<file path="src/rtl/risc_execute_pkg.sv">
// Shared opcode encodings, default widths and MUL sequencer states for the execute stage.
package risc_execute_pkg;

  localparam int RISC_DATA_W   = 8;
  localparam int RISC_ADDR_W   = 4;
  localparam int RISC_MUL_ITER = 8;

  typedef enum logic [3:0] {
    OP_ADD = 4'h0,
    OP_SUB = 4'h1,
    OP_AND = 4'h2,
    OP_OR  = 4'h3,
    OP_XOR = 4'h4,
    OP_MOV = 4'h5,
    OP_SHL = 4'h6,
    OP_SHR = 4'h7,
    OP_CMP = 4'h8,
    OP_MUL = 4'h9
  } op_t;

  typedef enum logic {
    ST_IDLE = 1'b0,
    ST_BUSY = 1'b1
  } mul_state_t;

endpackage

</file>
<file path="src/rtl/risc_execute_if.sv">
// Issue, regfile read and writeback signals of the execute stage bundled together.
interface risc_execute_if #(
  parameter int DATA_W = risc_execute_pkg::RISC_DATA_W,
  parameter int ADDR_W = risc_execute_pkg::RISC_ADDR_W
);
  logic              in_valid;
  logic              in_ready;
  logic [3:0]        in_op;
  logic [ADDR_W-1:0] in_rd_addr;
  logic [ADDR_W-1:0] in_rs1_addr;
  logic [ADDR_W-1:0] in_rs2_addr;
  logic [DATA_W-1:0] in_imm;
  logic              in_use_imm;
  logic [ADDR_W-1:0] rs1_addr;
  logic [ADDR_W-1:0] rs2_addr;
  logic [DATA_W-1:0] rs1;
  logic [DATA_W-1:0] rs2;
  logic [ADDR_W-1:0] rd_addr;
  logic [DATA_W-1:0] rd;
  logic              rd_write;
  logic              flag_z;
  logic              flag_c;

  modport master (
    output in_valid, in_op, in_rd_addr, in_rs1_addr, in_rs2_addr, in_imm, in_use_imm,
    output rs1, rs2,
    input  in_ready, rs1_addr, rs2_addr, rd_addr, rd, rd_write, flag_z, flag_c
  );

  modport slave (
    input  in_valid, in_op, in_rd_addr, in_rs1_addr, in_rs2_addr, in_imm, in_use_imm,
    input  rs1, rs2,
    output in_ready, rs1_addr, rs2_addr, rd_addr, rd, rd_write, flag_z, flag_c
  );
endinterface

</file>
<file path="src/rtl/risc_execute_alu.sv">
// Combinational single-cycle ALU; MUL and unknown opcodes come out as no-write, no-flag.
module risc_execute_alu
  import risc_execute_pkg::*;
#(
  parameter int DATA_W = RISC_DATA_W
) (
  input  op_t               op,
  input  logic [DATA_W-1:0] a,
  input  logic [DATA_W-1:0] b,
  output logic [DATA_W-1:0] result,
  output logic              z,
  output logic              c,
  output logic              we,
  output logic              flag_en
);
  logic [DATA_W:0] sum;
  logic [DATA_W:0] diff;

  always_comb begin
    sum     = {1'b0, a} + {1'b0, b};
    // The extra top bit of the difference is the unsigned borrow (a < b).
    diff    = {1'b0, a} - {1'b0, b};
    result  = '0;
    c       = 1'b0;
    we      = 1'b0;
    flag_en = 1'b0;
    case (op)
      OP_ADD: begin result = sum[DATA_W-1:0];  c = sum[DATA_W];  we = 1'b1; flag_en = 1'b1; end
      OP_SUB: begin result = diff[DATA_W-1:0]; c = diff[DATA_W]; we = 1'b1; flag_en = 1'b1; end
      OP_CMP: begin result = diff[DATA_W-1:0]; c = diff[DATA_W];            flag_en = 1'b1; end
      OP_AND: begin result = a & b; we = 1'b1; flag_en = 1'b1; end
      OP_OR:  begin result = a | b; we = 1'b1; flag_en = 1'b1; end
      OP_XOR: begin result = a ^ b; we = 1'b1; flag_en = 1'b1; end
      OP_MOV: begin result = b;     we = 1'b1; end
      OP_SHL: begin result = {a[DATA_W-2:0], 1'b0}; c = a[DATA_W-1]; we = 1'b1; flag_en = 1'b1; end
      OP_SHR: begin result = {1'b0, a[DATA_W-1:1]}; c = a[0];        we = 1'b1; flag_en = 1'b1; end
      default: ;
    endcase
    z = (result == '0);
  end
endmodule

</file>
<file path="src/rtl/risc_execute.sv">
// Execute/writeback stage: one issue register (S1), W/P result bypass and a shift-add MUL sequencer.
module risc_execute
  import risc_execute_pkg::*;
#(
  parameter int DATA_W   = RISC_DATA_W,
  parameter int ADDR_W   = RISC_ADDR_W,
  parameter int MUL_ITER = RISC_MUL_ITER
) (
  input logic          clk,
  input logic          rst_n,
  risc_execute_if.slave bus
);
  localparam int              CNT_W    = (MUL_ITER > 1) ? $clog2(MUL_ITER) : 1;
  localparam logic [CNT_W-1:0] CNT_LAST = CNT_W'(MUL_ITER - 1);

  op_t               op_p1;
  logic              vld_p1;
  logic [ADDR_W-1:0] rd_addr_p1, rs1_addr_p1, rs2_addr_p1;
  logic [DATA_W-1:0] imm_p1;
  logic              use_imm_p1;

  logic              vld_p3;
  logic [ADDR_W-1:0] addr_p3;
  logic [DATA_W-1:0] data_p3;

  mul_state_t          state, state_nxt;
  logic [CNT_W-1:0]    cnt;
  logic [2*DATA_W-1:0] acc, mcand, acc_step;
  logic [DATA_W-1:0]   mplier;

  logic              ready, accept, is_mul, mul_start, mul_done;
  logic [DATA_W-1:0] op_a, op_b_reg, op_b;
  logic [DATA_W-1:0] alu_res;
  logic              alu_z, alu_c, alu_we, alu_flag_en;

  assign bus.rs1_addr = bus.in_rs1_addr;
  assign bus.rs2_addr = bus.in_rs2_addr;
  assign bus.in_ready = ready;
  assign accept       = bus.in_valid & ready;
  assign is_mul       = vld_p1 && (op_p1 == OP_MUL);

  // W (current writeback) has priority over P (the result the regfile is writing as S1 reads it).
  always_comb begin
    op_a     = bus.rs1;
    op_b_reg = bus.rs2;
    if (bus.rd_write && bus.rd_addr == rs1_addr_p1)  op_a = bus.rd;
    else if (vld_p3 && addr_p3 == rs1_addr_p1)        op_a = data_p3;
    if (bus.rd_write && bus.rd_addr == rs2_addr_p1)  op_b_reg = bus.rd;
    else if (vld_p3 && addr_p3 == rs2_addr_p1)        op_b_reg = data_p3;
    op_b = use_imm_p1 ? imm_p1 : op_b_reg;
  end

  assign acc_step = mplier[0] ? acc + mcand : acc;

  always_comb begin
    state_nxt = state;
    ready     = 1'b0;
    mul_start = 1'b0;
    mul_done  = 1'b0;
    case (state)
      ST_IDLE: begin
        ready     = !is_mul;
        mul_start = is_mul;
        if (mul_start) state_nxt = ST_BUSY;
      end
      ST_BUSY: begin
        mul_done = (cnt == CNT_LAST);
        if (mul_done) state_nxt = ST_IDLE;
      end
      default: state_nxt = ST_IDLE;
    endcase
  end

  risc_execute_alu #(.DATA_W(DATA_W)) u_alu (
    .op      (op_p1),
    .a       (op_a),
    .b       (op_b),
    .result  (alu_res),
    .z       (alu_z),
    .c       (alu_c),
    .we      (alu_we),
    .flag_en (alu_flag_en)
  );

  // ---- S1 -> W/P boundary: control, writeback and bypass registers ----
  always_ff @(posedge clk or negedge rst_n) begin
    if (!rst_n) begin
      state        <= ST_IDLE;
      vld_p1       <= 1'b0;
      bus.rd_write <= 1'b0;
      bus.rd       <= '0;
      bus.rd_addr  <= '0;
      bus.flag_z   <= 1'b0;
      bus.flag_c   <= 1'b0;
      vld_p3       <= 1'b0;
      addr_p3      <= '0;
      data_p3      <= '0;
    end else begin
      state        <= state_nxt;
      vld_p3       <= bus.rd_write;
      addr_p3      <= bus.rd_addr;
      data_p3      <= bus.rd;
      bus.rd_write <= 1'b0;
      if (mul_done) begin
        vld_p1       <= 1'b0;
        bus.rd_write <= 1'b1;
        bus.rd       <= acc_step[DATA_W-1:0];
        bus.rd_addr  <= rd_addr_p1;
        bus.flag_z   <= (acc_step[DATA_W-1:0] == '0);
        bus.flag_c   <= (acc_step[2*DATA_W-1:DATA_W] != '0);
      end else begin
        if (ready) vld_p1 <= accept;
        if (vld_p1 && !is_mul) begin
          if (alu_we) begin
            bus.rd_write <= 1'b1;
            bus.rd       <= alu_res;
            bus.rd_addr  <= rd_addr_p1;
          end
          if (alu_flag_en) begin
            bus.flag_z <= alu_z;
            bus.flag_c <= alu_c;
          end
        end
      end
    end
  end

  // ---- Issue -> S1 boundary and MUL datapath ----
  always_ff @(posedge clk) begin
    if (accept) begin
      op_p1       <= op_t'(bus.in_op);
      rd_addr_p1  <= bus.in_rd_addr;
      rs1_addr_p1 <= bus.in_rs1_addr;
      rs2_addr_p1 <= bus.in_rs2_addr;
      imm_p1      <= bus.in_imm;
      use_imm_p1  <= bus.in_use_imm;
    end
    if (mul_start) begin
      acc    <= '0;
      mcand  <= {{DATA_W{1'b0}}, op_a};
      mplier <= op_b;
      cnt    <= '0;
    end else if (state == ST_BUSY) begin
      acc    <= acc_step;
      mcand  <= mcand << 1;
      mplier <= mplier >> 1;
      cnt    <= cnt + CNT_W'(1);
    end
  end
endmodule

</file>
<file path="src/flat_wrapper.sv">
// flat-port wrapper written by rule: the top's interface ports become plain ports
module risc_execute_flat import risc_execute_pkg::*;
#(
  parameter int DATA_W   = RISC_DATA_W,
  parameter int ADDR_W   = RISC_ADDR_W,
  parameter int MUL_ITER = RISC_MUL_ITER
)
  (clk, rst_n, bus_in_valid, bus_in_op, bus_in_rd_addr, bus_in_rs1_addr, bus_in_rs2_addr, bus_in_imm, bus_in_use_imm, bus_rs1, bus_rs2, bus_in_ready, bus_rs1_addr, bus_rs2_addr, bus_rd_addr, bus_rd, bus_rd_write, bus_flag_z, bus_flag_c);
  risc_execute_if #(.DATA_W(DATA_W), .ADDR_W(ADDR_W)) bus_i ();
  input logic clk;
  input logic rst_n;
  input wire logic [$bits(bus_i.in_valid)-1:0] bus_in_valid;
  input wire logic [$bits(bus_i.in_op)-1:0] bus_in_op;
  input wire logic [$bits(bus_i.in_rd_addr)-1:0] bus_in_rd_addr;
  input wire logic [$bits(bus_i.in_rs1_addr)-1:0] bus_in_rs1_addr;
  input wire logic [$bits(bus_i.in_rs2_addr)-1:0] bus_in_rs2_addr;
  input wire logic [$bits(bus_i.in_imm)-1:0] bus_in_imm;
  input wire logic [$bits(bus_i.in_use_imm)-1:0] bus_in_use_imm;
  input wire logic [$bits(bus_i.rs1)-1:0] bus_rs1;
  input wire logic [$bits(bus_i.rs2)-1:0] bus_rs2;
  output wire logic [$bits(bus_i.in_ready)-1:0] bus_in_ready;
  output wire logic [$bits(bus_i.rs1_addr)-1:0] bus_rs1_addr;
  output wire logic [$bits(bus_i.rs2_addr)-1:0] bus_rs2_addr;
  output wire logic [$bits(bus_i.rd_addr)-1:0] bus_rd_addr;
  output wire logic [$bits(bus_i.rd)-1:0] bus_rd;
  output wire logic [$bits(bus_i.rd_write)-1:0] bus_rd_write;
  output wire logic [$bits(bus_i.flag_z)-1:0] bus_flag_z;
  output wire logic [$bits(bus_i.flag_c)-1:0] bus_flag_c;
  assign bus_i.in_valid = bus_in_valid;
  assign bus_i.in_op = bus_in_op;
  assign bus_i.in_rd_addr = bus_in_rd_addr;
  assign bus_i.in_rs1_addr = bus_in_rs1_addr;
  assign bus_i.in_rs2_addr = bus_in_rs2_addr;
  assign bus_i.in_imm = bus_in_imm;
  assign bus_i.in_use_imm = bus_in_use_imm;
  assign bus_i.rs1 = bus_rs1;
  assign bus_i.rs2 = bus_rs2;
  assign bus_in_ready = bus_i.in_ready;
  assign bus_rs1_addr = bus_i.rs1_addr;
  assign bus_rs2_addr = bus_i.rs2_addr;
  assign bus_rd_addr = bus_i.rd_addr;
  assign bus_rd = bus_i.rd;
  assign bus_rd_write = bus_i.rd_write;
  assign bus_flag_z = bus_i.flag_z;
  assign bus_flag_c = bus_i.flag_c;
  risc_execute #(.DATA_W(DATA_W), .ADDR_W(ADDR_W), .MUL_ITER(MUL_ITER)) u_core (.clk(clk), .rst_n(rst_n), .bus(bus_i));
endmodule
</file>
<file path="config.mk">
export PLATFORM = ihp-sg13g2
export DESIGN_NAME = risc_execute_flat
export DESIGN_NICKNAME = d
export VERILOG_FILES = /design/src/rtl/risc_execute_pkg.sv /design/src/rtl/risc_execute_if.sv /design/src/rtl/risc_execute_alu.sv /design/src/rtl/risc_execute.sv /design/src/flat_wrapper.sv
export SDC_FILE = /design/constraint.sdc
export NUM_CORES = 1
export LEC_CHECK = 0
export ABC_AREA = 1
export BUFFER_PORTS_ARGS = -buffer_cell sg13g2_buf_2
export CAP_MARGIN = 20
export CORE_UTILIZATION = 55
export CTS_BUF_LIST = sg13g2_buf_4 sg13g2_buf_8
export DETAILED_ROUTE_END_ITERATION = 8
export MAX_ROUTING_LAYER = Metal4
export PLACE_DENSITY = 0.83
export SYNTH_ARGS = -nofsm -noshare
export SYNTH_HDL_FRONTEND = slang
export SYNTH_SLANG_ARGS = --single-unit
</file>
<file path="constraint.sdc">
create_clock -name clk -period 2.3 [get_ports clk]
set_clock_uncertainty 0.05 [all_clocks]
set_input_delay 0.23 -clock clk [delete_from_list [all_inputs] [get_ports clk]]
set_output_delay 0.23 -clock clk [all_outputs]
set_load 0.01 [all_outputs]
</file>
==> flow_metrics.env, run 1 <==
export IMPL_maxCapViolations=0
export IMPL_multi_input_area_sq_um=5820
export IMPL_synthSimpleGateAreaFrac_pct=33.6
export IMPL_worstMarginPinSlew_ns=0.584
export IMPL_std_cell_rows=37
export IMPL_yosysSeqAreaShare_pct=41.8
export IMPL_arrival_ns=2.35
export IMPL_p_seq_share_pct=45.2
export IMPL_power_internal_uw=5120
export IMPL_pwr_share_clk_pct=12.6
export IMPL_overflow=0
export IMPL_clock_latency_ns=0.23
export IMPL_dieArea_sq_um=32200
export IMPL_holdWs_ns=0.123
export IMPL_switching_power_uw=2860
export IMPL_cts_tree="done"
export IMPL_synth_flop_cell="dfrbpq_1"
export IMPL_crit_fanout=8
export IMPL_area_delta_synth_final_pct=18.1
export IMPL_ioPinCount=68
export IMPL_num_tap_cells=0
export IMPL_wl_metal4_mm=1.07
export IMPL_start_util_pct=57.0
export IMPL_antenna_left=0
export IMPL_wl_mm=23.9
export IMPL_synth_compound_area_share_pct=12.2
export IMPL_cts_buffer_depth=2
export IMPL_vias=6255
export IMPL_p_leak_uw=0.482
export IMPL_drcViolationCount=0
export IMPL_drv_slew=0
export IMPL_rsz0062_at_grt="yes"
export IMPL_grt_max_degree=17
export IMPL_cts_buffers=17
export IMPL_layout_nets=1138
export IMPL_cts_hold_buf=0
export IMPL_nFillCells=1038
export IMPL_fin_crit_ns=2.28
export IMPL_antenna_cells=0
export IMPL_dpl_cell_area_sq_um=12700
export IMPL_drtIter0Drc=289
export IMPL_p_per_area_nw_per_um2=588
export IMPL_cp_required_ns=2.37
export IMPL_fp_dieW_um=179
export IMPL_synth_cell_types=32
export IMPL_regArea_sq_um=4830
export IMPL_switching_share_pct=35.8
export IMPL_dr_pass1_iters=5
export IMPL_setup_viol=0
export IMPL_finalCoreUtilization_pct=67.4
export IMPL_core_area_sq_um=20100
export IMPL_start_kind="flop"
export IMPL_gp_routability_congestion=0.611
export IMPL_fin_area_sq_um=13600
export IMPL_synthCells=886
export IMPL_combPwrFrac_pct=42.2
export IMPL_grt_use_total_pct=13.9
export IMPL_synthXorXnorAreaFrac_pct=2.28
export IMPL_yosys_warnings=1
export IMPL_muxShareOfSynthArea_pct=1.74
export IMPL_avgViaCountPerCell=5.66
export IMPL_grt_pass1_vias=6180
export IMPL_violations="max-fanout violations"
export IMPL_crit_type="reg2reg"
export IMPL_fanout_violations=1
export IMPL_cts_sinks=98
export IMPL_max_vdd_ir_drop_uv=15500
export IMPL_h_tree_depth=4
export IMPL_synthesis_area_sq_um=11500
export IMPL_antenna_found_initial=0
export IMPL_wl_metal3_mm=11.1
export IMPL_post_route_cells_drive_above_1_share_pct=17.1
export IMPL_port_buffers=67
export IMPL_grt_pass1_wl_mm=37.3
export IMPL_worstSetupEndpointType="flop"
export IMPL_synth_comb_area_leader="simple AND/OR/NAND/NOR gates"
export IMPL_die_y_um=179
export IMPL_post_drt_wl_per_cell_um=21.6
export IMPL_synth_seq_cells=98
export IMPL_power_total_uw=7980
export IMPL_slew_headroom_pct=76.7
export IMPL_max_freq_mhz=438
export IMPL_status="finished, violations left"
export IMPL_cts_reportedPaths_clkPinSlew_ns=0.03
export IMPL_worstHoldPathType="in2reg"
export IMPL_cts_root_buf="buf_8"
export IMPL_hold_viol=0
export IMPL_fin_crit_sh_pct=99.2
export IMPL_dp_hpwl_mm=18.9
export IMPL_avgSynthCellArea_sq_um=13.0
export IMPL_wl_metal2_mm=11.8
-- power by group through the flow --
stage               Clock (uW)  Combinational, uW  Sequential [uW]
finish                    1000               3360             3610
global route              1090               3740             3660
CTS                       1020               3140             3590
detailed placement           0               3070             3610
global placement             0               2990             3590
floorplan                    0               2310             3510
-- critical path: stages (launching register included) --
cell and delay [ns]:
dfrbpq_2 0.22, nand2b_1 0.08, nand3_1 0.12, nor3_2 0.13, buf_8 0.11, inv_4 0.04, nand3_1 0.06, nand2_2 0.09
nand2_2 0.06, nand2_2 0.05, o21ai_1 0.18, nand2_2 0.10, nand2_2 0.05, nand2_2 0.06, nand2_2 0.04, nand2_2 0.06
nand2_2 0.04, nand2_2 0.06, nand2_2 0.04, nand2_2 0.06, nand2_2 0.04, nand2_2 0.05, buf_1 0.07, a21oi_1 0.06
nand2b_1 0.09, nand3_1 0.08, nand2_1 0.04
-- registers in the layout, summed over array words and instances, names as in the netlist, 3 cells and up --
name	flops
u_core.acc	16
u_core.mcand	16
u_core.bus.rd	8
u_core.data_p3	8
u_core.imm_p1	8
u_core.mplier	8
u_core.addr_p3	4
u_core.bus.rd_addr	4
u_core.op_p1	4
u_core.rd_addr_p1	4
u_core.rs1_addr_p1	4
u_core.rs2_addr_p1	4
u_core.cnt	3
-- synthesized netlist by cell type, types with 3 or more instances --
| library cell | instances | area share (%) |
|---|---|---|
| a21o_1 | 5 | 0.55 |
| mux2_1 | 11 | 1.7 |
| nand2_2 | 34 | 3.2 |
| nor3_1 | 8 | 0.63 |
| a22oi_1 | 9 | 0.85 |
| dfrbpq_1 | 98 | 42 |
| nor2_1 | 72 | 4.6 |
| nand2_1 | 203 | 13 |
| nand4_1 | 7 | 0.66 |
| and2_1 | 3 | 0.24 |
| buf_1 | 29 | 1.8 |
| buf_2 | 5 | 0.40 |
| a21oi_1 | 61 | 4.8 |
| inv_2 | 11 | 0.70 |
| nor2b_1 | 7 | 0.55 |
| nand2b_1 | 29 | 2.3 |
| nand3_1 | 94 | 7.4 |
| buf_4 | 8 | 1.0 |
| inv_4 | 3 | 0.28 |
| a221oi_1 | 4 | 0.51 |
| xnor2_1 | 5 | 0.63 |
| o21ai_1 | 68 | 5.4 |
| xor2_1 | 13 | 1.6 |
| inv_1 | 86 | 4.1 |
-- area by class of cell --
type | instances | area share (%)
Timing Repair Buffer | 164 | 9.97
Inverter | 100 | 4.35
Sequential cell | 98 | 35.6
Tie cell | 68 | 3.64
Clock inverter | 14 | 0.562
Clock buffer | 17 | 2.96
Multi-Input combinational cell | 645 | 42.9
-- what timing repair did --
action / in CTS / in global routing
gates resized for setup: 8 / 42
setup endpoints to repair: 5 / 8
setup buffers: 2 / 33
pin swaps: 2 / 33
-- final timing paths --
kind	slack (ns)	depth (start not counted)	start	to
hold / removal	0.12	3	bus_in_op[3]	u_core.op_p1[3]
hold reg to reg	0.17	0	u_core.bus.rd[5]	u_core.data_p3[5]
setup reg to reg	0.02	26	u_core.rs2_addr_p1[3]	u_core.bus.flag_c
min in group asynchronous	0.22	1	rst_n	u_core.vld_p1
setup / recovery	0.02	26	u_core.rs2_addr_p1[3]	u_core.bus.flag_c
max in group asynchronous	1.44	3	rst_n	u_core.bus.rd[4]
-- logic make-up (layout without fill, tap and decap cells) --
group                     count (synthesis)  in the layout
AOI/OAI and AO/OA                       148            148
buffers and inverters                   142            295
other                                     1             68
xor gates and xnor gates                 18             18
DFF                                      98             98
muxes                                    11             11
and+or+nand+nor                         468            468
-- layout by cell type (no fill, tap or decap), drive strengths merged --
cell / synthesis / routed
nor2b: 9 / 9
a21oi: 62 / 62
inv: 100 / 114
mux2: 11 / 11
a22oi: 9 / 9
tiehi: 1 / 68
nor3: 10 / 10
xnor2: 5 / 5
nand2b: 29 / 29
o21ai: 68 / 68
buf: 42 / 181
nand3b: 2 / 2
nand4: 7 / 7
xor2: 13 / 13
nand2: 237 / 237
nor2: 73 / 73
or2: 2 / 2
nand3: 94 / 94
a21o: 5 / 5
nor4: 2 / 2
dfrbpq: 98 / 98
and2: 3 / 3
a221oi: 4 / 4
-- through the flow --
step,setup TNS [ns],std cells,setup WS [ns]
after floorplan,0,953,0.207
after global placement,-0.0234,1041,-0.0169
after detailed placement,-0.322,1041,-0.103
after CTS,0,1074,0.0147
after global routing,-0.656,1106,-0.154
final,0,1106,0.0188
-- layer usage --
| layer | share of wire, % | GRT usage (%) | up-vias |
|---|---|---|---|
| Metal5 | 0 | - | - |
| Metal4 | 4.5 | 0.154 | 0 |
| Metal3 | 46 | 17.2 | 206 |
| Metal2 | 49 | 23.5 | 2759 |
| Metal1 | - | - | 3290 |
No activity file was read; power rests on OpenSTA's default activity.
==> run 2: changes to the inputs <==
--- a/config.mk
+++ b/config.mk
@@ -8,11 +8,13 @@
 export ABC_AREA = 1
 export BUFFER_PORTS_ARGS = -buffer_cell sg13g2_buf_2
 export CAP_MARGIN = 20
+export CORE_MARGIN = 20
 export CORE_UTILIZATION = 55
 export CTS_BUF_LIST = sg13g2_buf_4 sg13g2_buf_8
 export DETAILED_ROUTE_END_ITERATION = 8
 export MAX_ROUTING_LAYER = Metal4
 export PLACE_DENSITY = 0.83
+export SKIP_CTS_REPAIR_TIMING = 1
 export SYNTH_ARGS = -nofsm -noshare
 export SYNTH_HDL_FRONTEND = slang
 export SYNTH_SLANG_ARGS = --single-unit
==> flow_metrics.env, run 2 (synthesis results as in run 1) <==
export IMPL_crit_fanout=3
export IMPL_status="finished, violations left"
export IMPL_max_freq_mhz=394
export IMPL_stdcell_count=1129
export IMPL_dpl_cell_area_sq_um=12700
export IMPL_hold_start="bus_in_op[3]"
export IMPL_worstSetupEndpointType="flop"
export IMPL_cts_reportedPaths_clkPinSlew_ns=0.04
export IMPL_arrival_ns=2.59
export IMPL_crit_type="reg2reg"
export IMPL_grt_pass1_vias=6061
export IMPL_std_cell_rows=37
export IMPL_crit_start="u_core.rs2_addr_p1[2]"
export IMPL_antenna_cells=0
export IMPL_fanout_violations=1
export IMPL_fin_crit_sh_pct=110
export IMPL_wl_metal2_mm=12.2
export IMPL_slew_headroom_pct=75.5
export IMPL_start_util_pct=57.0
export IMPL_slowest_delay_ns=0.21
export IMPL_cp_slowest_cell="dfrbpq_2"
export IMPL_r2r_end="u_core.rs2_addr_p1[2]"
export IMPL_port_buffers=67
export IMPL_holdPathEnd="u_core.op_p1[3]"
export IMPL_finalCoreUtilization_pct=68.1
export IMPL_antenna_found_initial=0
export IMPL_post_route_cells_drive_above_1_share_pct=16.3
export IMPL_drcViolationCount=0
export IMPL_multi_input_area_sq_um=5820
export IMPL_overflow=0
export IMPL_rrSetupSlack_ns=-0.23
export IMPL_holdPathStages=3
export IMPL_violations="max-fanout violations, negative setup slack"
export IMPL_die_y_um=184
export IMPL_worstMarginPinSlew_ns=0.615
export IMPL_placed_cells=1041
export IMPL_ioPinCount=68
export IMPL_avgViaCountPerCell=5.83
export IMPL_start_kind="flop"
export IMPL_core_area_sq_um=20100
export IMPL_worstHoldPathType="in2reg"
export IMPL_dp_hpwl_mm=19.1
export IMPL_timing_final_ws_setup_ns=-0.235
export IMPL_area_delta_synth_final_pct=19.5
export IMPL_fin_crit_ns=2.53
export IMPL_layout_nets=1161
export IMPL_gp_routability_congestion=0.629
export IMPL_reg2regPathDepth=30
export IMPL_fp_dieW_um=184
export IMPL_maxCapViolations=0
export IMPL_wl_mm=25.6
export IMPL_place_ws_ns=-0.0827
export IMPL_drtIter0Drc=513
export IMPL_nFillCells=1037
export IMPL_worstReg2RegStart="u_core.rs2_addr_p1[2]"
export IMPL_cts_buffers=17
export IMPL_setup_viol=4
export IMPL_hold_viol=0
export IMPL_vias=6580
export IMPL_cts_sinks=98
export IMPL_max_vdd_ir_drop_uv=13700
export IMPL_dr_pass1_iters=5
export IMPL_post_drt_wl_per_cell_um=22.6
export IMPL_wl_metal4_mm=1.74
export IMPL_p_leak_uw=0.471
export IMPL_grt_max_degree=17
export IMPL_wl_metal3_mm=11.6
export IMPL_drv_slew=0
export IMPL_cts_root_buf="buf_8"
export IMPL_antenna_left=0
export IMPL_cp_required_ns=2.36
export IMPL_reg_top3="u_core.acc x16, u_core.mcand x16"
export IMPL_fin_area_sq_um=13700
export IMPL_rsz0062_at_grt="yes"
export IMPL_final_common_cell="nand2_1"
export IMPL_cts_buffer_depth=2
export IMPL_dieArea_sq_um=34000
export IMPL_cts_tree="done"
export IMPL_grt_use_total_pct=13.0
export IMPL_top_layer="Metal4"
export IMPL_crit_path_frequent_cell="buf_1"
export IMPL_layout_common_cells="nand2_1 (191), buf_1 (114), inv_1 (94), nand3_1 (94), dfrbpq_1 (86)"
export IMPL_grt_pass1_wl_mm=36.9
export IMPL_regArea_sq_um=4820
export IMPL_clock_latency_ns=0.24
export IMPL_num_tap_cells=0
export IMPL_p_per_area_nw_per_um2=592
export IMPL_h_tree_depth=4
==> run 2: cell types whose count changed in the layout (fill, tap and decap cells not counted), moves of 3 or more <==
cell | previous run | this run
dfrbpq_1 | 83 | 86
buf_1 | 91 | 114
nand2_1 | 187 | 191
nand2_2 | 50 | 46
dfrbpq_2 | 15 | 12
==> run 2: worst max-delay path by stage <==
stage	endpoint	slack, ns	cells past startpoint
global route	u_core.rs2_addr_p1[2]	-0.35	30
CTS	u_core.bus.rd[7]	-0.1	28
global placement	u_core.bus.flag_c	-0.006	24
floorplan	u_core.bus.flag_z	0.21	23
detailed placement	u_core.bus.rd[7]	-0.08	26
finish	u_core.rs2_addr_p1[2]	-0.23	30
==> run 2: critical path, delay by kind of cell (launching register included) <==
kind / cells / cell delay (ns)
DFF: 1 / 0.21
AOI/OAI and AO/OA: 1 / 0.08
buffers and inverters: 29 / 2.05
==> run 2: where the power goes <==
group | internal, uW | switching, uW
Combinational | 1350 | 2150
Sequential | 3260 | 352
Clock | 558 | 455
==> run 2: routing by layer <==
| layer | GRT usage, % | vias to the layer above |
|---|---|---|
| Metal5 | - | - |
| Metal4 | 0.0400 | 0 |
| Metal3 | 16.0 | 307 |
| Metal2 | 22.1 | 2930 |
| Metal1 | - | 3343 |
==> run 2: cell type report <==
cell class                 count  area share, %
tie                           68           3.60
clock inverter                14          0.555
clock buffer                  17           2.92
timing repair buffer         187           11.1
multi-input combinational    645           42.4
inverter                     100           4.31
sequential                    98           35.1
==> run 2: metrics by stage <==
stage	total power, uW	TNS (ns)	hold slack (ns)
floorplan	5820	0	0.177
global placement	6590	-0.0155	0.169
detailed placement	6660	-0.281	0.167
CTS	7680	-0.346	0.105
global route	8620	-1.24	0.101
finish	8130	-0.374	0.121
==> run 3: changes to the inputs <==
--- a/config.mk
+++ b/config.mk
@@ -6,6 +6,7 @@
 export NUM_CORES = 1
 export LEC_CHECK = 0
 export ABC_AREA = 1
+export ABC_CLOCK_PERIOD_IN_PS = 2300
 export BUFFER_PORTS_ARGS = -buffer_cell sg13g2_buf_2
 export CAP_MARGIN = 20
 export CORE_MARGIN = 20
==> constraint.sdc (replaced) <==
create_clock -name clk -period 2.3 [get_ports clk]
set_clock_uncertainty 0.05 [all_clocks]
set_input_delay 0.345 -clock clk [delete_from_list [all_inputs] [get_ports clk]]
set_output_delay 0.345 -clock clk [all_outputs]
set_load 0.01 [all_outputs]
==> flow_metrics.env, run 3 (synthesis results as in run 1) <==
export IMPL_die_y_um=184
export IMPL_dieArea_sq_um=34000
export IMPL_place_ws_ns=-0.0541
export IMPL_grt_pass1_wl_mm=38.0
export IMPL_slowest_delay_ns=0.21
export IMPL_start_util_pct=57.0
export IMPL_reg2regPathDepth=30
export IMPL_stdcell_count=1126
export IMPL_area_delta_synth_final_pct=19.2
export IMPL_clock_latency_ns=0.24
export IMPL_rrSetupSlack_ns=-0.21
export IMPL_avgViaCountPerCell=5.79
export IMPL_antenna_left=0
export IMPL_gp_routability_congestion=0.652
export IMPL_finalCoreUtilization_pct=67.9
export IMPL_drtIter0Drc=404
export IMPL_worstSetupEndpointType="flop"
export IMPL_cts_root_buf="buf_8"
export IMPL_fin_area_sq_um=13700
export IMPL_fanout_violations=1
export IMPL_p_seq_share_pct=44.7
export IMPL_grt_use_total_pct=13.3
export IMPL_vias=6525
export IMPL_crit_start="u_core.rs2_addr_p1[2]"
export IMPL_cts_sinks=98
export IMPL_violations="max-fanout violations, negative setup slack"
export IMPL_rsz0062_at_grt="yes"
export IMPL_combPwrFrac_pct=42.9
export IMPL_drv_slew=0
export IMPL_p_per_area_nw_per_um2=589
export IMPL_worstReg2RegStart="u_core.rs2_addr_p1[2]"
export IMPL_cts_reportedPaths_clkPinSlew_ns=0.04
export IMPL_holdPathEnd="u_core.data_p3[4]"
export IMPL_maxCapViolations=0
export IMPL_placed_cells=1040
export IMPL_cts_buffers=17
export IMPL_grt_max_degree=17
export IMPL_r2r_end="u_core.rs2_addr_p1[2]"
export IMPL_antenna_found_initial=0
export IMPL_fin_crit_sh_pct=109
export IMPL_core_area_sq_um=20100
export IMPL_power_internal_uw=5140
export IMPL_final_common_cell="nand2_1"
export IMPL_setup_viol=3
export IMPL_cp_slowest_cell="dfrbpq_2"
export IMPL_ioPinCount=68
export IMPL_dpl_cell_area_sq_um=12700
export IMPL_dr_pass1_iters=5
export IMPL_holdPathStages=0
export IMPL_drcViolationCount=0
export IMPL_layout_nets=1158
export IMPL_timing_final_ws_setup_ns=-0.215
export IMPL_post_route_cells_drive_above_1_share_pct=16.2
export IMPL_cp_required_ns=2.36
export IMPL_hold_viol=0
export IMPL_slew_headroom_pct=81.2
export IMPL_max_vdd_ir_drop_uv=22300
export IMPL_switching_share_pct=36.2
export IMPL_dp_hpwl_mm=19.1
export IMPL_crit_fanout=3
export IMPL_fp_dieW_um=184
export IMPL_overflow=0
export IMPL_wl_mm=25.2
export IMPL_p_leak_uw=0.473
export IMPL_regArea_sq_um=4820
export IMPL_max_freq_mhz=398
export IMPL_status="finished, violations left"
export IMPL_post_drt_wl_per_cell_um=22.4
export IMPL_cts_buffer_depth=2
export IMPL_antenna_cells=0
export IMPL_grt_pass1_vias=6190
export IMPL_reg_top3="u_core.acc x16, u_core.mcand x16"
export IMPL_nFillCells=1030
export IMPL_num_tap_cells=0
export IMPL_switching_power_uw=2920
export IMPL_port_buffers=67
export IMPL_fin_crit_ns=2.51
export IMPL_hold_start="u_core.bus.rd[4]"
export IMPL_layout_common_cells="nand2_1 (185), buf_1 (111), inv_1 (98), nand3_1 (94), dfrbpq_1 (86)"
export IMPL_std_cell_rows=37
export IMPL_worstMarginPinSlew_ns=0.472
export IMPL_cts_tree="done"
export IMPL_pwr_share_clk_pct=12.4
export IMPL_arrival_ns=2.58
export IMPL_crit_path_frequent_cell="buf_1"
export IMPL_worstHoldPathType="reg2reg"
export IMPL_crit_type="reg2reg"
export IMPL_multi_input_area_sq_um=5820
export IMPL_start_kind="flop"
export IMPL_h_tree_depth=4
## run 3: cell count changes in the layout (fill, tap and decap cells not counted), sizes merged
cell	before	now
buf	204	201
## run 3: critical path: cells and delay by family, from the launching register on
family	cells	cell delay, ns
buffers and inverters	29	2.09
flip-flops	1	0.21
AO/OA/AOI/OAI	1	0.06
## run 3: area by class of cell
type | count | share of cell area [%]
sequential | 98 | 35.3
tie | 68 | 3.61
timing repair buffer | 184 | 10.8
clock inverter | 14 | 0.557
multi-input combinational | 645 | 42.5
inverter | 100 | 4.27
clock buffer | 17 | 2.93
## run 3: worst max-delay path by stage
stage | end | slack [ns] | depth (start not counted)
global route | u_core.rs2_addr_p1[2] | -0.40 | 30
floorplan | u_core.bus.flag_z | 0.21 | 23
global placement | u_core.bus.rd[7] | -0.003 | 25
CTS | u_core.bus.rd[7] | -0.07 | 27
finish | u_core.rs2_addr_p1[2] | -0.21 | 30
detailed placement | u_core.bus.rd[7] | -0.05 | 27
## run 3: metrics by stage
stage          total power, uW  setup TNS [ns]  hold WS (ns)
6_report                  8060          -0.267         0.167
5_1_grt                   8560           -1.39         0.171
4_1_cts                   7680          -0.182         0.173
3_5_place_dp              6670          -0.151         0.168
3_3_place_gp              6590        -0.00300         0.167
2_1_floorplan             5820               0         0.177
## run 3: per-layer routing
layer	up-vias	GRT usage (%)	wire length, um
Metal4	0	0.133	1710
Metal5	-	-	0
Metal1	3331	-	-
Metal3	299	15.7	11400
Metal2	2895	23.2	12100
## run 3: power by group through the flow
| stage | clock network (uW) | registers, uW | logic (uW) |
|---|---|---|---|
| 2_1_floorplan | 0 | 3510 | 2310 |
| 3_3_place_gp | 0 | 3590 | 3010 |
| 3_5_place_dp | 0 | 3600 | 3070 |
| 4_1_cts | 1010 | 3580 | 3080 |
| 5_1_grt | 1080 | 3660 | 3820 |
| 6_report | 999 | 3600 | 3460 |
